This design was run with modified .lib files in place of the original ASAP7 PDK's. Gate delays, capacitances and power were changed (see the excerpt below), so these are not the results of the original ASAP7. The PDK's .lef, .gds and wire RC files are unchanged.

[src/rtl/mc_control_fsm.sv]
`default_nettype none
// ============================================================================
// Module   : mc_control_fsm
// Brief    : RV32 multicycle sequencer: decode, memory wait, branch resolve
// Revision : 1.0 - initial release
// ============================================================================
module mc_control_fsm #(
    parameter int MEM_WAIT_EN = 1
) (
    input  logic       clk,
    input  logic       reset,
    input  logic [6:0] op,
    input  logic [2:0] func3,
    input  logic       func7b5,
    input  logic       Zero,
    input  logic       Negative,
    input  logic       Carry,
    input  logic       Overflow,
    input  logic       MemReady,
    output logic       RegWrite,
    output logic       IRWrite,
    output logic       PCWrite,
    output logic       MemWrite,
    output logic       AdrSrc,
    output logic [1:0] ResultSrc,
    output logic [1:0] ALUSrcA,
    output logic [1:0] ALUSrcB,
    output logic [2:0] ImmSrc,
    output logic [2:0] ALUControl,
    output logic       Illegal
);

    localparam logic [6:0] c_OP_LOAD   = 7'b0000011;
    localparam logic [6:0] c_OP_STORE  = 7'b0100011;
    localparam logic [6:0] c_OP_RTYPE  = 7'b0110011;
    localparam logic [6:0] c_OP_ITYPE  = 7'b0010011;
    localparam logic [6:0] c_OP_BRANCH = 7'b1100011;
    localparam logic [6:0] c_OP_JAL    = 7'b1101111;
    localparam logic [6:0] c_OP_JALR   = 7'b1100111;
    localparam logic [6:0] c_OP_LUI    = 7'b0110111;
    localparam logic [6:0] c_OP_AUIPC  = 7'b0010111;

    localparam logic [2:0] c_IMM_I = 3'b000;
    localparam logic [2:0] c_IMM_S = 3'b001;
    localparam logic [2:0] c_IMM_B = 3'b010;
    localparam logic [2:0] c_IMM_J = 3'b011;
    localparam logic [2:0] c_IMM_U = 3'b100;

    localparam logic [2:0] c_ALU_ADD  = 3'b000;
    localparam logic [2:0] c_ALU_SUB  = 3'b001;
    localparam logic [2:0] c_ALU_AND  = 3'b010;
    localparam logic [2:0] c_ALU_OR   = 3'b011;
    localparam logic [2:0] c_ALU_XOR  = 3'b100;
    localparam logic [2:0] c_ALU_SLT  = 3'b101;
    localparam logic [2:0] c_ALU_SLTU = 3'b110;
    localparam logic [2:0] c_ALU_PASS = 3'b111;

    localparam logic [1:0] c_SRCA_PC    = 2'd0;
    localparam logic [1:0] c_SRCA_OLDPC = 2'd1;
    localparam logic [1:0] c_SRCA_REG   = 2'd2;
    localparam logic [1:0] c_SRCB_WDATA = 2'd0;
    localparam logic [1:0] c_SRCB_IMM   = 2'd1;
    localparam logic [1:0] c_SRCB_FOUR  = 2'd2;
    localparam logic [1:0] c_RES_ALUOUT = 2'd0;
    localparam logic [1:0] c_RES_DATA   = 2'd1;
    localparam logic [1:0] c_RES_ALURES = 2'd2;

    typedef enum logic [3:0] {
        S_FETCH    = 4'd0,
        S_DECODE   = 4'd1,
        S_MEMADR   = 4'd2,
        S_MEMREAD  = 4'd3,
        S_MEMWB    = 4'd4,
        S_MEMWRITE = 4'd5,
        S_EXECR    = 4'd6,
        S_EXECI    = 4'd7,
        S_ALUWB    = 4'd8,
        S_BRANCH   = 4'd9,
        S_JAL      = 4'd10,
        S_JALR1    = 4'd11,
        S_JALR2    = 4'd12,
        S_LUI      = 4'd13,
        S_AUIPC    = 4'd14,
        S_TRAP     = 4'd15
    } state_t;

    state_t     r_state;
    state_t     w_next_state;
    logic       w_mem_ready;
    logic       w_is_store;
    logic       w_func_legal;
    logic [2:0] w_func_alu;
    logic       w_r_legal;
    logic [2:0] w_r_alu;
    logic       w_lt;
    logic       w_branch_taken;
    logic       w_branch_legal;

    assign w_mem_ready = (MEM_WAIT_EN != 0) ? MemReady : 1'b1;
    assign w_is_store  = (op == c_OP_STORE);

    // Shared func3 map for register and immediate ALU ops; shifts are unsupported.
    always_comb begin
        w_func_alu   = c_ALU_ADD;
        w_func_legal = 1'b1;
        case (func3)
            3'b000:  w_func_alu = c_ALU_ADD;
            3'b111:  w_func_alu = c_ALU_AND;
            3'b110:  w_func_alu = c_ALU_OR;
            3'b100:  w_func_alu = c_ALU_XOR;
            3'b010:  w_func_alu = c_ALU_SLT;
            3'b011:  w_func_alu = c_ALU_SLTU;
            default: w_func_legal = 1'b0;
        endcase
    end

    assign w_r_legal = w_func_legal && (!func7b5 || (func3 == 3'b000));
    assign w_r_alu   = (func7b5 && (func3 == 3'b000)) ? c_ALU_SUB : w_func_alu;

    // Carry is the no-borrow flag of A-B, so unsigned less-than is !Carry.
    assign w_lt = Negative ^ Overflow;

    always_comb begin
        w_branch_taken = 1'b0;
        w_branch_legal = 1'b1;
        case (func3)
            3'b000:  w_branch_taken = Zero;
            3'b001:  w_branch_taken = !Zero;
            3'b100:  w_branch_taken = w_lt;
            3'b101:  w_branch_taken = !w_lt;
            3'b110:  w_branch_taken = !Carry;
            3'b111:  w_branch_taken = Carry;
            default: w_branch_legal = 1'b0;
        endcase
    end

    always_ff @(posedge clk) begin
        if (reset) begin
            r_state <= S_FETCH;
        end else begin
            r_state <= w_next_state;
        end
    end

    always_comb begin
        w_next_state = r_state;
        RegWrite     = 1'b0;
        IRWrite      = 1'b0;
        PCWrite      = 1'b0;
        MemWrite     = 1'b0;
        AdrSrc       = 1'b0;
        ResultSrc    = c_RES_ALUOUT;
        ALUSrcA      = c_SRCA_PC;
        ALUSrcB      = c_SRCB_WDATA;
        ImmSrc       = c_IMM_I;
        ALUControl   = c_ALU_ADD;
        Illegal      = 1'b0;
        case (r_state)
            S_FETCH: begin
                ALUSrcB   = c_SRCB_FOUR;
                ResultSrc = c_RES_ALURES;
                IRWrite   = w_mem_ready;
                PCWrite   = w_mem_ready;
                if (w_mem_ready) begin
                    w_next_state = S_DECODE;
                end
            end
            S_DECODE: begin
                // Precompute the branch/jal target into ALUOut.
                ALUSrcA = c_SRCA_OLDPC;
                ALUSrcB = c_SRCB_IMM;
                ImmSrc  = (op == c_OP_JAL) ? c_IMM_J : c_IMM_B;
                case (op)
                    c_OP_LOAD, c_OP_STORE: w_next_state = S_MEMADR;
                    c_OP_RTYPE:            w_next_state = S_EXECR;
                    c_OP_ITYPE:            w_next_state = S_EXECI;
                    c_OP_BRANCH:           w_next_state = S_BRANCH;
                    c_OP_JAL:              w_next_state = S_JAL;
                    c_OP_JALR:             w_next_state = S_JALR1;
                    c_OP_LUI:              w_next_state = S_LUI;
                    c_OP_AUIPC:            w_next_state = S_AUIPC;
                    default:               w_next_state = S_TRAP;
                endcase
            end
            S_MEMADR: begin
                ALUSrcA = c_SRCA_REG;
                ALUSrcB = c_SRCB_IMM;
                ImmSrc  = w_is_store ? c_IMM_S : c_IMM_I;
                if (func3 != 3'b010) begin
                    w_next_state = S_TRAP;
                end else if (w_is_store) begin
                    w_next_state = S_MEMWRITE;
                end else begin
                    w_next_state = S_MEMREAD;
                end
            end
            S_MEMREAD: begin
                AdrSrc = 1'b1;
                if (w_mem_ready) begin
                    w_next_state = S_MEMWB;
                end
            end
            S_MEMWB: begin
                ResultSrc    = c_RES_DATA;
                RegWrite     = 1'b1;
                w_next_state = S_FETCH;
            end
            S_MEMWRITE: begin
                AdrSrc   = 1'b1;
                MemWrite = 1'b1;
                if (w_mem_ready) begin
                    w_next_state = S_FETCH;
                end
            end
            S_EXECR: begin
                ALUSrcA = c_SRCA_REG;
                ALUSrcB = c_SRCB_WDATA;
                if (w_r_legal) begin
                    ALUControl   = w_r_alu;
                    w_next_state = S_ALUWB;
                end else begin
                    w_next_state = S_TRAP;
                end
            end
            S_EXECI: begin
                ALUSrcA = c_SRCA_REG;
                ALUSrcB = c_SRCB_IMM;
                ImmSrc  = c_IMM_I;
                if (w_func_legal) begin
                    ALUControl   = w_func_alu;
                    w_next_state = S_ALUWB;
                end else begin
                    w_next_state = S_TRAP;
                end
            end
            S_ALUWB: begin
                RegWrite     = 1'b1;
                w_next_state = S_FETCH;
            end
            S_BRANCH: begin
                ALUSrcA      = c_SRCA_REG;
                ALUSrcB      = c_SRCB_WDATA;
                ALUControl   = c_ALU_SUB;
                PCWrite      = w_branch_taken;
                w_next_state = w_branch_legal ? S_FETCH : S_TRAP;
            end
            S_JAL: begin
                ALUSrcA      = c_SRCA_OLDPC;
                ALUSrcB      = c_SRCB_FOUR;
                PCWrite      = 1'b1;
                w_next_state = S_ALUWB;
            end
            S_JALR1: begin
                ALUSrcA      = c_SRCA_REG;
                ALUSrcB      = c_SRCB_IMM;
                ImmSrc       = c_IMM_I;
                w_next_state = (func3 == 3'b000) ? S_JALR2 : S_TRAP;
            end
            S_JALR2: begin
                // Target bit 0 is deliberately left as computed.
                ALUSrcA      = c_SRCA_OLDPC;
                ALUSrcB      = c_SRCB_FOUR;
                PCWrite      = 1'b1;
                w_next_state = S_ALUWB;
            end
            S_LUI: begin
                ALUSrcB      = c_SRCB_IMM;
                ImmSrc       = c_IMM_U;
                ALUControl   = c_ALU_PASS;
                w_next_state = S_ALUWB;
            end
            S_AUIPC: begin
                ALUSrcA      = c_SRCA_OLDPC;
                ALUSrcB      = c_SRCB_IMM;
                ImmSrc       = c_IMM_U;
                w_next_state = S_ALUWB;
            end
            S_TRAP: begin
                Illegal = 1'b1;
            end
            default: begin
                w_next_state = S_TRAP;
            end
        endcase
        // No architectural write may escape during a reset cycle.
        if (reset) begin
            RegWrite = 1'b0;
            IRWrite  = 1'b0;
            PCWrite  = 1'b0;
            MemWrite = 1'b0;
            Illegal  = 1'b0;
        end
    end

endmodule
`default_nettype wire

[config.mk]
export PLATFORM = asap7
export DESIGN_NAME = mc_control_fsm
export DESIGN_NICKNAME = d
export VERILOG_FILES = /design/src/rtl/mc_control_fsm.sv
export SDC_FILE = /design/constraint.sdc
export NUM_CORES = 1
export LEC_CHECK = 0
export BC_NLDM_LIB_FILES = /design/modified/asap7sc7p5t_AO_RVT_FF_nldm_211120.lib /design/modified/asap7sc7p5t_INVBUF_RVT_FF_nldm_220122.lib /design/modified/asap7sc7p5t_OA_RVT_FF_nldm_211120.lib /design/modified/asap7sc7p5t_SIMPLE_RVT_FF_nldm_211120.lib /design/modified/asap7sc7p5t_SEQ_RVT_FF_nldm_220123.lib
export BUFFER_PORTS_ARGS = -buffer_cell BUFx2_ASAP7_75t_R
export CAP_MARGIN = 15
export CORE_AREA = 1 1 10.4 6.9
export CORNER = BC
export DETAILED_ROUTE_END_ITERATION = 6
export DIE_AREA = 0 0 11.4 7.9
export PLACE_DENSITY = 0.58
export SETUP_SLACK_MARGIN = 2.0
export SYNTH_ARGS = -nofsm -noshare
export SYNTH_HDL_FRONTEND = slang
export SYNTH_SLANG_ARGS = --single-unit
[constraint.sdc]
# times in ps, capacitances in fF
create_clock -name clk -period 190 [get_ports clk]
set_input_delay 57 -clock clk [delete_from_list [all_inputs] [get_ports clk]]
set_output_delay 57 -clock clk [all_outputs]
set_load 2 [all_outputs]
[asap7_excerpts/config.mk]
# Some lines of asap7/config.mk
# A value set with ?= is a default, which the design's own settings replace.
export DONT_USE_CELLS          = *x1p*_ASAP7* *xp*_ASAP7*
export DONT_USE_CELLS          += SDF* ICG*
export IO_PLACER_H             ?= M4
export IO_PLACER_V             ?= M5
export PLACE_DENSITY ?= 0.60
export MIN_ROUTING_LAYER       ?= M2
export MIN_CLK_ROUTING_LAYER   ?= M4
export MAX_ROUTING_LAYER       ?= M7
[asap7_excerpts/tech.lef]
# Some lines of asap7/lef/asap7_tech_1x_201209.lef
LAYER M2
  TYPE ROUTING ;
  DIRECTION HORIZONTAL ;
  WIDTH 0.018 ;
  PITCH 0.045 0.036 ;
END M2
LAYER M3
  TYPE ROUTING ;
  DIRECTION VERTICAL ;
  PITCH 0.036 ;
  WIDTH 0.018 ;
END M3
LAYER M4
  TYPE ROUTING ;
  DIRECTION HORIZONTAL ;
  PITCH 0.048 ;
  WIDTH 0.024 ;
END M4
LAYER M5
  TYPE ROUTING ;
  DIRECTION VERTICAL ;
  PITCH 0.048 ;
  WIDTH 0.024 ;
END M5
LAYER M6
  TYPE ROUTING ;
  DIRECTION HORIZONTAL ;
  PITCH 0.064 ;
  WIDTH 0.032 ;
END M6
LAYER M7
  TYPE ROUTING ;
  DIRECTION VERTICAL ;
  PITCH 0.064 ;
  WIDTH 0.032 ;
  TYPE ROUTING ;
  DIRECTION VERTICAL ;
END M7
# Some lines of asap7/lef/asap7sc7p5t_28_R_1x_220121a.lef
SITE asap7sc7p5t
  CLASS CORE ;
  SIZE 0.054 BY 0.270 ;
END asap7sc7p5t
[asap7_excerpts/setRC.tcl]
# Some lines of asap7/setRC.tcl
# Resistance in kohm and capacitance in fF, per um of wire. Final timing uses extracted values instead.
set_layer_rc -layer M2 -resistance 4.62311E-02 -capacitance 1.84542E-01
set_layer_rc -layer M3 -resistance 3.63251E-02 -capacitance 1.53955E-01
set_layer_rc -layer M4 -resistance 2.03083E-02 -capacitance 1.89434E-01
set_layer_rc -layer M5 -resistance 1.93005E-02 -capacitance 1.71593E-01
set_layer_rc -layer M6 -resistance 1.18619E-02 -capacitance 1.76146E-01
set_layer_rc -layer M7 -resistance 1.25311E-02 -capacitance 1.47030E-01
set_wire_rc -signal -resistance 3.23151E-02 -capacitance 1.73323E-01
set_wire_rc -clock -resistance 5.13971E-02 -capacitance 1.44549E-01
[asap7_excerpts/modified/cells.lib]
/* Modified .lib (not the original ASAP7 values) */
/* Excerpt of the modified library that the flow read. Cells: for some kinds of gate, the type with
   the most instances after synthesis (run 1). It also covers part of the worst setup path after
   synthesis (run 1). Some of that path's arcs have their delay table, with only the index points
   near the path's slews and loads. Of an arc's conditions, only those that set its delay on the
   path are kept. Further tables are examples, with their first few index points only. Units and
   nominal conditions, the same in each file, are given once. Other cells, attributes and tables are
   omitted. */
/* /design/modified/asap7sc7p5t_AO_RVT_FF_nldm_211120.lib (modified) */
library (asap7sc7p5t_AO_RVT_FF_nldm_211120) {
  delay_model : table_lookup;
  capacitive_load_unit (1,ff);
  leakage_power_unit : "1pW";
  time_unit : "1ps";
  voltage_unit : "1V";
  nom_voltage : 0.77;
  lu_table_template (delay_template_7x7_x1) {
    variable_1 : input_net_transition;
    variable_2 : total_output_net_capacitance;
  }
  cell (AO21x1_ASAP7_75t_R) {
    area : 0.08748;
    leakage_power () {
      value : 63.1516;
    }
    pin (Y) {
      direction : output;
      function : "(A1 * A2) + (B)";
      max_capacitance : 46.08;
      timing () {
        related_pin : "A2";
        timing_sense : positive_unate;
        timing_type : combinational;
        cell_rise (delay_template_7x7_x1) {
          index_1 ("5, 10");
          index_2 ("0.72, 1.44");
          values ( \
            "8.79725, 10.4092", \
            "9.77883, 11.3886" \
          );
        }
      }
    }
    pin (A1) {
      direction : input;
      capacitance : 0.564207;
    }
    pin (A2) {
      direction : input;
      capacitance : 0.577097;
    }
    pin (B) {
      direction : input;
      capacitance : 0.577361;
    }
  }
}
/* /design/modified/asap7sc7p5t_INVBUF_RVT_FF_nldm_220122.lib (modified) */
library (asap7sc7p5t_INVBUF_RVT_FF_nldm_211120) {
  lu_table_template (delay_template_7x7_x1) {
    variable_1 : input_net_transition;
    variable_2 : total_output_net_capacitance;
  }
  cell (BUFx2_ASAP7_75t_R) {
    area : 0.0729;
    leakage_power () {
      value : 58.2757;
    }
    pin (Y) {
      direction : output;
      function : "A";
      max_capacitance : 92.16;
    }
    pin (A) {
      direction : input;
      capacitance : 0.542419;
    }
  }
  cell (BUFx3_ASAP7_75t_R) {
    area : 0.08748;
    pin (Y) {
      direction : output;
      function : "A";
      max_capacitance : 92.16;
      timing () {
        related_pin : "A";
        timing_sense : positive_unate;
        timing_type : combinational;
        cell_rise (delay_template_7x7_x1) {
          index_1 ("5, 10");
          index_2 ("5.76, 11.52");
          values ( \
            "12.1264, 16.1124", \
            "13.2483, 17.2286" \
          );
        }
      }
    }
    pin (A) {
      direction : input;
      capacitance : 0.651902;
    }
  }
  cell (INVx1_ASAP7_75t_R) {
    area : 0.04374;
    leakage_power () {
      value : 35.2255;
    }
    pin (Y) {
      direction : output;
      function : "!A";
      max_capacitance : 46.08;
      timing () {
        related_pin : "A";
        timing_sense : negative_unate;
        timing_type : combinational;
        cell_rise (delay_template_7x7_x1) {
          index_1 ("5, 10");
          index_2 ("0.72, 1.44, 2.88");
          values ( \
            "4.89066, 6.75026, 10.3917", \
            "6.28242, 8.33379, 11.9588" \
          );
        }
      }
    }
    pin (A) {
      direction : input;
      capacitance : 0.793111;
    }
  }
}
/* /design/modified/asap7sc7p5t_OA_RVT_FF_nldm_211120.lib (modified) */
library (asap7sc7p5t_OA_RVT_FF_nldm_211120) {
  lu_table_template (delay_template_7x7_x1) {
    variable_1 : input_net_transition;
    variable_2 : total_output_net_capacitance;
  }
  cell (OA21x2_ASAP7_75t_R) {
    area : 0.10206;
    leakage_power () {
      value : 93.5305;
    }
    pin (Y) {
      direction : output;
      function : "(A1 * B) + (A2 * B)";
      max_capacitance : 92.16;
      timing () {
        related_pin : "A2";
        timing_sense : positive_unate;
        timing_type : combinational;
        cell_rise (delay_template_7x7_x1) {
          index_1 ("5, 10, 20");
          index_2 ("1.44, 2.88");
          values ( \
            "9.28072, 10.8298", \
            "10.1215, 11.6703", \
            "11.7845, 13.3292" \
          );
        }
      }
      timing () {
        related_pin : "B";
        timing_sense : positive_unate;
        timing_type : combinational;
        when : "(A1 * !A2)";
        cell_rise (delay_template_7x7_x1) {
          index_1 ("5, 10");
          index_2 ("1.44, 2.88");
          values ( \
            "9.89457, 11.4506", \
            "10.4546, 12.0097" \
          );
        }
      }
    }
    pin (A1) {
      direction : input;
      capacitance : 0.599806;
    }
    pin (A2) {
      direction : input;
      capacitance : 0.629035;
    }
    pin (B) {
      direction : input;
      capacitance : 0.617231;
    }
  }
}
/* /design/modified/asap7sc7p5t_SIMPLE_RVT_FF_nldm_211120.lib (modified) */
library (asap7sc7p5t_SIMPLE_RVT_FF_nldm_250407) {
  lu_table_template (delay_template_7x7) {
    variable_1 : input_net_transition;
    variable_2 : total_output_net_capacitance;
  }
  power_lut_template (power_template_7x7) {
    variable_1 : input_transition_time;
    variable_2 : total_output_net_capacitance;
  }
  cell (AND2x2_ASAP7_75t_R) {
    area : 0.08748;
    cell_leakage_power : 63.0588;
    leakage_power () {
      value : 63.0588;
    }
    pin (Y) {
      direction : output;
      function : "(A * B)";
      max_capacitance : 92.16;
      internal_power () {
        related_pin : "B";
        rise_power (power_template_7x7) {
          index_1 ("5, 10");
          index_2 ("1.44, 2.88");
          values ( \
            "0.519727, 0.537082", \
            "0.511868, 0.527038" \
          );
        }
      }
    }
    pin (A) {
      direction : input;
      capacitance : 0.593803;
    }
    pin (B) {
      direction : input;
      capacitance : 0.605862;
    }
  }
  cell (AND4x1_ASAP7_75t_R) {
    area : 0.10206;
    pin (Y) {
      direction : output;
      function : "(A * B * C * D)";
      max_capacitance : 46.08;
      timing () {
        related_pin : "D";
        timing_sense : positive_unate;
        timing_type : combinational;
        cell_rise (delay_template_7x7) {
          index_1 ("5, 10");
          index_2 ("0.72, 1.44");
          values ( \
            "18.7404, 21.2522", \
            "19.2597, 21.7691" \
          );
        }
      }
    }
    pin (A) {
      direction : input;
      capacitance : 0.69047;
    }
    pin (B) {
      direction : input;
      capacitance : 0.644552;
    }
    pin (C) {
      direction : input;
      capacitance : 0.642717;
    }
    pin (D) {
      direction : input;
      capacitance : 0.661559;
    }
  }
  cell (NAND2x1_ASAP7_75t_R) {
    area : 0.08748;
    cell_leakage_power : 53.3066;
    leakage_power () {
      value : 53.3066;
    }
    pin (Y) {
      direction : output;
      function : "(!A) + (!B)";
      max_capacitance : 46.08;
      timing () {
        related_pin : "A";
        timing_sense : negative_unate;
        timing_type : combinational;
        cell_rise (delay_template_7x7) {
          index_1 ("5, 10");
          index_2 ("0.72, 1.44");
          values ( \
            "3.95502, 4.97617", \
            "4.79093, 5.81818" \
          );
        }
      }
      internal_power () {
        related_pin : "B";
        rise_power (power_template_7x7) {
          index_1 ("5, 10, 20");
          index_2 ("0.72, 1.44");
          values ( \
            "0.253812, 0.277499", \
            "0.231492, 0.252042", \
            "0.223601, 0.235895" \
          );
        }
      }
    }
    pin (A) {
      direction : input;
      capacitance : 1.41346;
    }
    pin (B) {
      direction : input;
      capacitance : 1.41552;
    }
  }
  cell (NOR2x1_ASAP7_75t_R) {
    area : 0.08748;
    cell_leakage_power : 41.7443;
    leakage_power () {
      value : 41.7443;
    }
    pin (Y) {
      direction : output;
      function : "(!A * !B)";
      max_capacitance : 46.08;
      timing () {
        related_pin : "A";
        timing_sense : negative_unate;
        timing_type : combinational;
        cell_rise (delay_template_7x7) {
          index_1 ("5, 10, 20");
          index_2 ("0.72, 1.44");
          values ( \
            "6.58985, 8.42458", \
            "7.77353, 9.66682", \
            "9.29849, 11.5558" \
          );
        }
      }
    }
    pin (A) {
      direction : input;
      capacitance : 1.38359;
    }
    pin (B) {
      direction : input;
      capacitance : 1.40232;
    }
  }
  cell (OR3x1_ASAP7_75t_R) {
    area : 0.08748;
    cell_leakage_power : 73.5348;
    leakage_power () {
      value : 73.5348;
    }
    pin (Y) {
      direction : output;
      function : "(A) + (B) + (C)";
      max_capacitance : 46.08;
      timing () {
        related_pin : "A";
        timing_sense : positive_unate;
        timing_type : combinational;
        cell_rise (delay_template_7x7) {
          index_1 ("5, 10");
          index_2 ("0.72, 1.44, 2.88");
          values ( \
            "5.39219, 6.51569, 8.62153", \
            "6.15179, 7.27672, 9.3866" \
          );
        }
      }
    }
    pin (A) {
      direction : input;
      capacitance : 0.83673;
    }
    pin (B) {
      direction : input;
      capacitance : 0.784879;
    }
    pin (C) {
      direction : input;
      capacitance : 0.827223;
    }
  }
  cell (XNOR2x2_ASAP7_75t_R) {
    area : 0.16038;
    cell_leakage_power : 123.492;
    leakage_power () {
      value : 123.492;
    }
    pin (Y) {
      direction : output;
      function : "(A * B) + (!A * !B)";
      max_capacitance : 92.16;
    }
    pin (A) {
      direction : input;
      capacitance : 1.0606;
    }
    pin (B) {
      direction : input;
      capacitance : 0.994053;
    }
  }
  cell (XOR2x2_ASAP7_75t_R) {
    area : 0.16038;
    pin (Y) {
      direction : output;
      function : "(A * !B) + (!A * B)";
      max_capacitance : 92.16;
      timing () {
        related_pin : "A";
        timing_sense : non_unate;
        timing_type : combinational;
        cell_rise (delay_template_7x7) {
          index_1 ("10, 20, 40");
          index_2 ("1.44, 2.88, 5.76");
          values ( \
            "21.4671, 23.7298, 27.5746", \
            "23.697, 25.9616, 29.8088", \
            "26.9942, 29.2409, 33.0782" \
          );
        }
      }
    }
    pin (A) {
      direction : input;
      capacitance : 0.975909;
    }
    pin (B) {
      direction : input;
      capacitance : 1.06011;
    }
  }
}
/* /design/modified/asap7sc7p5t_SEQ_RVT_FF_nldm_220123.lib (modified) */
library (asap7sc7p5t_SEQ_RVT_FF_nldm_220123) {
  lu_table_template (delay_template_7x7) {
    variable_1 : input_net_transition;
    variable_2 : total_output_net_capacitance;
  }
  power_lut_template (passive_power_template_7x1) {
    variable_1 : input_transition_time;
  }
  cell (DFFHQNx1_ASAP7_75t_R) {
    area : 0.2916;
    leakage_power () {
      value : 132.614;
    }
    pin (QN) {
      direction : output;
      function : "IQN";
      max_capacitance : 46.08;
      timing () {
        related_pin : "CLK";
        timing_sense : non_unate;
        timing_type : rising_edge;
        cell_rise (delay_template_7x7) {
          index_1 ("5, 10");
          index_2 ("0.72, 1.44");
          values ( \
            "27.679, 30.4107", \
            "28.9688, 31.6678" \
          );
        }
      }
    }
    pin (CLK) {
      direction : input;
      capacitance : 0.621192;
      internal_power () {
        when : "(!D * !QN)";
        fall_power (passive_power_template_7x1) {
          index_1 ("5, 10, 20");
          values ( \
            "0.737237, 0.731286, 0.72599" \
          );
        }
      }
    }
    pin (D) {
      direction : input;
      capacitance : 0.739406;
    }
    ff (IQN,IQNN) {
      clocked_on : "CLK";
      next_state : "!D";
    }
  }
}
# results with the modified .lib
; ---- Cells and area after synthesis (run 1), for the excerpt's cell types
[synth_cell_usage]
columns = lib_cell, count, area_um2
row1 = NAND2x1, 11, 0.962
row2 = AND2x2, 10, 0.875
row3 = AO21x1, 9, 0.787
row4 = INVx1, 8, 0.350
row5 = OR3x1, 7, 0.612
row6 = AND4x1, 6, 0.612
row7 = OA21x2, 6, 0.612
row8 = BUFx2, 6, 0.437
row9 = NOR2x1, 5, 0.437
row10 = DFFHQNx1, 4, 1.166
row11 = XNOR2x2, 4, 0.642
row12 = XOR2x2, 2, 0.321
row13 = BUFx3, 2, 0.175
row14 = types not in the excerpt (22), 60, 7.421
row15 = total, 140, 15.411

; ---- Worst setup path after synthesis (run 1), arc by arc
; Ideal clock, no wire load.
[synth_launch]
kind = input to output
input_arrival_ps = 57.0
[synth_path_arcs]
columns = lib_cell, arc, edge_in_out, input_slew_ps, fanout, load_cap_fF, arc_delay_ps, out_arrival_ps
row1 = BUFx3, A -> Y, rise -> rise, 0.0, 8, 6.87, 11.8, 68.8
row2 = XOR2x2, A -> Y, rise -> rise, 12.6, 1, 0.58, 20.7, 89.5
row3 = AO21x1, A2 -> Y, rise -> rise, 5.6, 1, 0.66, 8.8, 98.2
row4 = AND4x1, D -> Y, rise -> rise, 5.3, 1, 0.62, 18.4, 116.7
row5 = OA21x2, B -> Y, rise -> rise, 8.5, 1, 0.63, 9.4, 126.1
row6 = OA21x2, A2 -> Y, rise -> rise, 4.0, 1, 2.00, 9.7, 135.8
[synth_capture]
arrival_ps = 135.8
required_time_ps = 133.0
slack_ps = -2.8

# results with the modified .lib
==> flow_metrics.tcl, run 1 <==
set metrics [dict create \
    cp_top_family "XOR/XNOR gates" \
    yosys-top-cells-count "NAND2x1, AND2x2, AND3x1, AO21x1, INVx1" \
    clockRootBuffer "BUFx2" \
    worstSetupPathType "in2out" \
    grt_pass1_vias 1379 \
    worst_slack_ps -5.87 \
    yosys_warnings 1 \
    synthXorXnorAreaFrac_pct 7.38 \
    m2_length_um 163 \
    comb_power_share_pct 85.6 \
    clk_latency_ps 19 \
    regMostFlops "r_state" \
    worstReg2RegEnd "r_state[0]" \
    failed_checks "setup timing" \
    maxSlewHeadroom_pct 89.4 \
    drc 0 \
    num_vias 1571 \
    die_h_um 7.90 \
    hpwl_um 296 \
    track_usage_pct 4.96 \
    setup_tns_ps -5.87 \
    switching_share_pct 43.6 \
    cts_tree "built" \
    cp-start-kind "primary input" \
    synthesis.area_um2 15.4 \
    place_area_um2 19.6 \
    switchingPower_w 0.000311 \
    fp.dieW_um 11.4 \
    synth_ff_type "DFFHQNx1" \
    viasPerCell 6.28 \
    fin_nets 228 \
    antenna_left 0 \
    final-max-slew-violation-count 0 \
    io_buffers 35 \
    worstHoldStart "r_state[2]" \
    cts.clk_slew.worst_paths_ps 6 \
    cpMaxStageDelayCell "XNOR2x2" \
    crit_path_end_kind "output pin" \
    syn_to_final_growth_pct 49.1 \
    dr_wl_m4_um 39 \
    synth_top_area_share_pct 7.57 \
    clock_power_share_pct 4.7 \
    synth_compound_area_share_pct 27.4 \
    h-tree-depth 1 \
    hold_path_class "reg2reg" \
    required_ps 133 \
    dr.pass1.iters 4 \
    min_period_over_period_pct 103 \
    synthAdderAreaFrac_pct 0 \
    synth_fp_nets 158 \
    r2r_cells 8 \
    drive_above_1_share_pct 60.1 \
    synth_area_leaders "DFFHQNx1, NAND2x1, AND2x2" \
    coreArea_um2 53.0 \
    total_power_w 0.000712 \
    largest_reg_flops 4 \
    synth_area_per_cell_um2 0.110 \
    status "complete, but fails checks" \
    dieArea_um2 90.1 \
    synth_comb_area_leader "simple AND/OR/NAND/NOR gates" \
    io_pins 36 \
    finalHoldViolations 0 \
    yosys.area_share.simple_pct 41.2 \
    grt_pass1_wl_um 588 \
    hold_end "r_state[2]" \
    p_int_w 0.000402 \
    yosysMostFrequentCell "NAND2x1" \
    slowest_delay_ps 20 \
    initial_core_util_pct 29.1 \
    async_reset_ff_share_pct 0 \
    p_leak_nw 12.8 \
    netlist_instances 140 \
    max_cap_violations 0 \
    worst-path-buf-inv 2 \
    yosysTopAreaCell "DFFHQNx1" \
    fin_skew_ps 0.967 \
    ys_seq_area_share_pct 7.57 \
    powerDensity_mw_per_mm2 31000 \
    cp.arrival_ps 139 \
    p_seq_share_pct 9.7 \
    largestRegisters "r_state x4" \
    initialDrtViolationCount 18 \
    ir_drop_uv 9290 \
    row_count 21 \
    crit_fanout 1 \
    setup_viol 1 \
    avgRoutedWirePerCell_um 1.56 \
    m3_length_um 163 \
    fin_area_um2 23.0 \
    cts.sink_count 4 \
    post-route-min-period_ps 196 \
    fmax_mhz 5110 \
    tightest_slew_ps 33.9 \
    gp_congestion 0.502 \
    crit_chain "BUFx6f -> XNOR2x2 -> AO21x1 -> XNOR2x2 -> OA21x2 -> OA21x2 -> BUFx6f" \
    ff2ff_setup_slack_ps 45 \
    grt_overflow_total 0 \
    clock_path_buffers 2 \
    rsz0062_at_grt "yes" \
    r2r_start "r_state[0]" \
    grt_start_max_net_pins 17 \
    cts_inserted_buffers 3 \
    min_path_cells 2 \
    diodes 0 \
    synthDistinctLibCells 35 \
    synth_seq_cells 4 \
    drt_wl_total_um 390 \
]
cells in the final DEF, fill, tap and decap left out, types with 6 or more instances in the layout:
master	netlist	layout
AND2x2	10	8
AND3x1	9	9
AND4x1	6	6
AO21x1	9	9
BUFx2	6	26
BUFx3	2	44
BUFx6f	2	12
INVx1	8	8
NAND2x1	11	11
OA21x2	6	6
OR3x1	7	6
OR4x1	6	6
metal layers:
metal	global-route usage [%]	vias up	part of all wire, %
M1	-	638	-
M2	12.5	805	42
M3	8.58	99	42
M4	0.955	29	10
M5	2.22	0	5.9
M6	0	0	0
M7	0	-	0
cells by family (layout without fill, tap and decap cells):
group | count (synthesis) | in the layout
AO/OA/AOI/OAI | 35 | 35
XOR/XNOR | 7 | 7
buffers and inverters | 29 | 97
flip-flops | 4 | 4
AND/OR/NAND/NOR | 65 | 65
worst max path at each step:
stage             start  endpoint  slack [ps]  cells after the start
2_1_floorplan  func3[0]   PCWrite           3                      6
4_1_cts        Overflow   PCWrite          -6                      7
5_1_grt        Overflow   PCWrite          -7                      7
3_3_place_gp   Negative   PCWrite          -9                      7
6_report       Overflow   PCWrite          -6                      7
3_5_place_dp   Negative   PCWrite          -9                      7
what timing repair did:
item                                    in CTS  in global routing
hold buffers                                 0                  0
pin swaps                                   10                  7
endpoints found under the setup margin       7                 10
gates resized for setup                     28                 14
gates cloned                                 0                  1
setup buffers                                1                 19
area by class of cell:
class	count	area (um^2)
Tap cell	42	1.22
Fill cell	282	30.0
Sequential cell	4	1.20
Inverter	14	0.773
Clock buffer	3	0.219
Timing Repair Buffer	80	7.54
Multi-Input combinational cell	107	12.0
worst min-delay path, delay by kind of cell, from the launching register on:
family	cells	cell delay (ps)
DFF	1	29
buffers and inverters	1	13
AOI/OAI and AO/OA	1	9
power groups by stage:
stage / Clock (W) / Combinational, W / Sequential (W)
after global placement: 0 / 0.000499 / 0.0000690
after detailed placement: 0 / 0.000498 / 0.0000691
after global routing: 0.0000355 / 0.000633 / 0.0000701
after floorplan: 0 / 0.000438 / 0.0000636
final: 0.0000334 / 0.000610 / 0.0000693
after CTS: 0.0000333 / 0.000512 / 0.0000712
stage by stage:
step	utilization, %	std cells	setup WS (ps)	hold WS, ps
3_3_place_gp	37.0	226	-8.87	45.1
3_5_place_dp	37.0	226	-9.06	44.8
5_1_grt	43.4	250	-7.48	44.1
2_1_floorplan	-	140	2.51	52.5
6_report	43.4	250	-5.87	43.6
4_1_cts	39.4	230	-5.65	44.3
No activity file was read; power rests on OpenSTA's default activity.
==> run 2: changes to the inputs <==
--- a/config.mk
+++ b/config.mk
@@ -13,6 +13,7 @@
 export DETAILED_ROUTE_END_ITERATION = 6
 export DIE_AREA = 0 0 11.4 7.9
 export PLACE_DENSITY = 0.58
+export RECOVER_POWER = 50
 export SETUP_SLACK_MARGIN = 2.0
 export SYNTH_ARGS = -nofsm -noshare
 export SYNTH_HDL_FRONTEND = slang
==> constraint.sdc (replaced) <==
# times in ps, capacitances in fF
create_clock -name clk -period 170 [get_ports clk]
set_input_delay 51 -clock clk [delete_from_list [all_inputs] [get_ports clk]]
set_output_delay 51 -clock clk [all_outputs]
set_load 2 [all_outputs]
# results with the modified .lib
==> run 2 against run 1 <==
- critical path depth unchanged
- sequential cell count unchanged
- the flow still finishes with violations (setup timing)
- sequential share of layout area is 0.51 points lower
- critical path type unchanged
==> flow_metrics.tcl, run 2 (synthesized netlist as in run 1, its figures left out) <==
set metrics [dict create \
    multi_input_area_um2 12.1 \
    final_cell_mix "BUFx3, BUFx2, BUFx6f" \
    largestRegisters "r_state x4" \
    worst_slack_ps -13.6 \
    grt_overflow_total 0 \
    fin_nets 237 \
    maxSlewHeadroom_pct 89.8 \
    cts.clk_slew.worst_paths_ps 6 \
    p_leak_nw 14.5 \
    min_period_over_period_pct 108 \
    ir_drop_uv 11800 \
    grt_pass1_wl_um 653 \
    io_pins 36 \
    syn_to_final_growth_pct 61.3 \
    cts.sink_count 4 \
    crit_chain "BUFx6f -> XNOR2x2 -> AO21x1 -> XNOR2x2 -> OA21x2 -> OA21x2 -> BUFx6f" \
    coreArea_um2 53.0 \
    die_h_um 7.90 \
    max_cap_violations 0 \
    layout_commonest_cell "BUFx3" \
    dp.cells 228 \
    powerDensity_mw_per_mm2 36200 \
    setup_tns_ps -71.7 \
    dieArea_um2 90.1 \
    status "complete, but fails checks" \
    stdcell_count 259 \
    grt_pass1_vias 1469 \
    rsz0062_at_grt "yes" \
    antenna_left 0 \
    fin_skew_ps 0.652 \
    cpMaxStageDelayCell "XNOR2x2" \
    gp_congestion 0.506 \
    drive_above_1_share_pct 60.4 \
    fmax_mhz 5450 \
    num_vias 1603 \
    regArea_um2 1.17 \
    hold_path_class "in2reg" \
    hpwl_um 295 \
    io_buffers 35 \
    row_count 21 \
    setup_viol 13 \
    initial_core_util_pct 29.1 \
    cts_inserted_buffers 3 \
    crit_path_end_kind "output pin" \
    clk_latency_ps 19 \
    h-tree-depth 1 \
    failed_checks "setup timing" \
    final-max-slew-violation-count 0 \
    viasPerCell 6.19 \
    clock_path_buffers 2 \
    finalHoldViolations 0 \
    diodes 0 \
    cts_tree "built" \
    post-route-min-period_ps 184 \
    worstSetupPathType "in2out" \
    drc 0 \
    avgRoutedWirePerCell_um 1.61 \
    cp.arrival_ps 133 \
    largest_reg_flops 4 \
    grt_start_max_net_pins 10 \
    place_area_um2 20.1 \
    crit_fanout 1 \
    fp.dieW_um 11.4 \
    drt_wl_total_um 416 \
    cp-start-kind "primary input" \
    dr.pass1.iters 3 \
    fillCellCount 295 \
    slowest_delay_ps 20 \
    dp_slack_ps -17.0 \
    tightest_slew_ps 32.6 \
    clockRootBuffer "BUFx2" \
    hold_slack_ps 38.6 \
    track_usage_pct 5.45 \
    initialDrtViolationCount 14 \
    required_ps 119 \
    fin_area_um2 24.9 \
    regMostFlops "r_state" \
]
==> run 2: worst paths after layout <==
| path | slack [ps] | startpoint | cells after the start | to |
|---|---|---|---|---|
| worst max-delay path | -14 | Overflow | 7 | PCWrite |
| worst min-delay path | 39 | reset | 2 | r_state[3] |
| worst min register to register | 59 | r_state[1] | 4 | r_state[1] |
| worst max register to register | 32 | r_state[2] | 7 | r_state[0] |
==> run 2: worst max-delay path, delay by kind of cell <==
kind	cells	cell delay, ps
buffers and inverters	2	15
xor gates and xnor gates	2	37
AOI/OAI and AO/OA	3	29
==> run 2: per-layer routing <==
metal,wire (um),GRT usage [%],vias up
M1,-,-,656
M2,184,13.7,844
M3,182,9.61,82
M4,35,1.39,21
M5,14,1.82,0
M6,0,0,0
M7,0,0,-
==> run 2: layout make-up <==
cell class	count	share of cell area, %
timing repair buffer	89	37.4
multi-input combinational	107	48.8
inverter	14	3.34
sequential	4	4.69
tap	42	4.93
clock buffer	3	0.880
==> run 2: stage by stage <==
| stage | power, W | util [%] |
|---|---|---|
| global placement | 0.000638 | 37.9 |
| floorplan | 0.000562 | - |
| global route | 0.000932 | 46.9 |
| CTS | 0.000817 | 44.5 |
| detailed placement | 0.000638 | 37.9 |
| finish | 0.000901 | 46.9 |
==> run 2: where the power goes <==
group          internal [W]  total (W)  switching, W
Combinational      0.000444   0.000793      0.000349
Clock             0.0000206  0.0000362     0.0000156
Sequential        0.0000605  0.0000714     0.0000109
==> run 2: what timing repair did <==
item,4_1_cts,5_1_grt
endpoints found under the setup margin,14,16
pin swaps,17,11
hold buffers,0,0
setup buffers,21,7
resized for setup,43,19
gates cloned,1,0
==> run 3: changes to the inputs <==
--- a/config.mk
+++ b/config.mk
@@ -10,6 +10,7 @@
 export CAP_MARGIN = 15
 export CORE_AREA = 1 1 10.4 6.9
 export CORNER = BC
+export CTS_BUF_LIST = BUFx4_ASAP7_75t_R
 export DETAILED_ROUTE_END_ITERATION = 6
 export DIE_AREA = 0 0 11.4 7.9
 export PLACE_DENSITY = 0.58
# results with the modified .lib
==> run 3 against run 2 <==
- the flow still finishes with violations (setup timing)
- die area unchanged
- final cell count decreased by 0.39%
- critical path depth decreased by 2
- largest power group unchanged
- global-route usage decreased by 0.18 points
- clock-buffer cell count unchanged
- sequential cell count unchanged
- worst setup slack got worse by 2.0 ps
- first-iteration DRC count unchanged
- sequential share of layout area increased by 0.19 points
- cell area decreased by 2.7%
- combinational power decreased by 7.3%
==> flow_metrics.tcl, run 3 (synthesized netlist as in run 1, its figures left out) <==
set metrics [dict create \
    status "complete, but fails checks" \
    failed_checks "setup timing" \
    diodes 0 \
    clockRootBuffer "BUFx4" \
    drc 0 \
    stdcell_count 258 \
    maxSlewHeadroom_pct 89.6 \
    m2_length_um 179 \
    largest_reg_flops 4 \
    grt_pass1_vias 1436 \
    gp_congestion 0.506 \
    final_cell_mix "BUFx3, BUFx2, BUFx6f" \
    avgRoutedWirePerCell_um 1.60 \
    die_h_um 7.90 \
    row_count 21 \
    p_leak_nw 13.9 \
    cts_tree "built" \
    ir_drop_uv 11800 \
    track_usage_pct 5.27 \
    total_power_w 0.000862 \
    m3_length_um 177 \
    cts.sink_count 4 \
    setup_viol 17 \
    regMostFlops "r_state" \
    viasPerCell 6.18 \
    io_pins 36 \
    dp.cells 228 \
    dieArea_um2 90.1 \
    num_vias 1595 \
    grt_overflow_total 0 \
    crit_fanout 4 \
    coreArea_um2 53.0 \
    hold_path_class "in2reg" \
    dr_wl_m4_um 37 \
    min_period_over_period_pct 109 \
    syn_to_final_growth_pct 57.0 \
    h-tree-depth 1 \
    cpMaxStageDelayCell "DFFHQNx2" \
    slowest_delay_ps 40 \
    powerDensity_mw_per_mm2 35600 \
    cts_inserted_buffers 3 \
    drive_above_1_share_pct 60.2 \
    max_cap_violations 0 \
    layout_commonest_cell "BUFx3" \
    grt_pass1_wl_um 631 \
    drt_wl_total_um 413 \
    fp.dieW_um 11.4 \
    crit_chain "BUFx3 -> AND3x4 -> AND2x2 -> AND3x1 -> BUFx2" \
    required_ps 119 \
    fin_skew_ps 0.420 \
    tightest_slew_ps 33.2 \
    rsz0062_at_grt "yes" \
    worstSetupPathType "reg2out" \
    crit_path_end_kind "output pin" \
    grt_start_max_net_pins 10 \
    fin_nets 236 \
    cp.arrival_ps 135 \
    clk_latency_ps 24 \
    largestRegisters "r_state x4" \
    cts.clk_slew.worst_paths_ps 6 \
    finalHoldViolations 0 \
    hpwl_um 295 \
    cp-start-kind "flip-flop" \
    final_util_pct 45.7 \
    top_layer "M5" \
    initial_core_util_pct 29.1 \
    post-route-min-period_ps 186 \
    initialDrtViolationCount 14 \
    clock_path_buffers 2 \
    fmax_mhz 5390 \
    worst_slack_ps -15.6 \
    antenna_left 0 \
    final-max-slew-violation-count 0 \
    dr.pass1.iters 3 \
    io_buffers 35 \
]
## run 3: layer usage
layer,GRT usage (%),vias up
M1,-,655
M2,13.4,835
M3,8.98,84
M4,1.30,21
M5,1.97,0
M6,0,0
M7,0,-
## run 3: worst paths after layout
check | startpoint | to | slack [ps] | depth (start not counted)
max | r_state[0] | IRWrite | -16 | 5
min | reset | r_state[3] | 33 | 2
max reg2reg | r_state[1] | r_state[0] | 26 | 9
min reg2reg | r_state[2] | r_state[2] | 58 | 3
## run 3: stage by stage
step	setup slack [ps]	setup TNS (ps)	cell area [um^2]	hold slack, ps
2_1_floorplan	-4.29	-4.29	16.0	47.1
3_3_place_gp	-16.8	-56.4	20.1	45.2
3_5_place_dp	-17.0	-55.8	20.1	45.5
4_1_cts	-14.4	-119	22.5	32.9
5_1_grt	-17.6	-179	24.2	33.3
6_report	-15.6	-141	24.2	32.9
## run 3: what timing repair did
item                                   in CTS  in global routing
hold buffers                                0                  0
pin swaps                                   9                  8
setup endpoints to repair                  15                 18
cloned                                      1                  1
gates resized for setup                    29                 16
setup buffers                              13                 13
endpoints found under the hold margin       0                  0
## run 3: final cells by class
cell class              count  area (um^2)
fillers                   298         28.8
multi-input cells         107         12.0
repair buffers             88         8.66
well taps                  42         1.22
flip-flops and latches      4         1.18
inverters                  14        0.816
clock buffers               3        0.306
## run 3: critical path: cells and delay by family (launching register included)
| family | cells | cell delay (ps) |
|---|---|---|
| buf+inv | 2 | 24 |
| flops | 1 | 40 |
| simple gates | 3 | 45 |
## run 3: where the power goes
group | total [W] | switching [W] | internal, W
Clock | 0.0000525 | 0.0000157 | 0.0000369
Combinational | 0.000735 | 0.000336 | 0.000399
Sequential | 0.0000745 | 0.0000128 | 0.0000617
Total | 0.000862 | 0.000365 | 0.000497
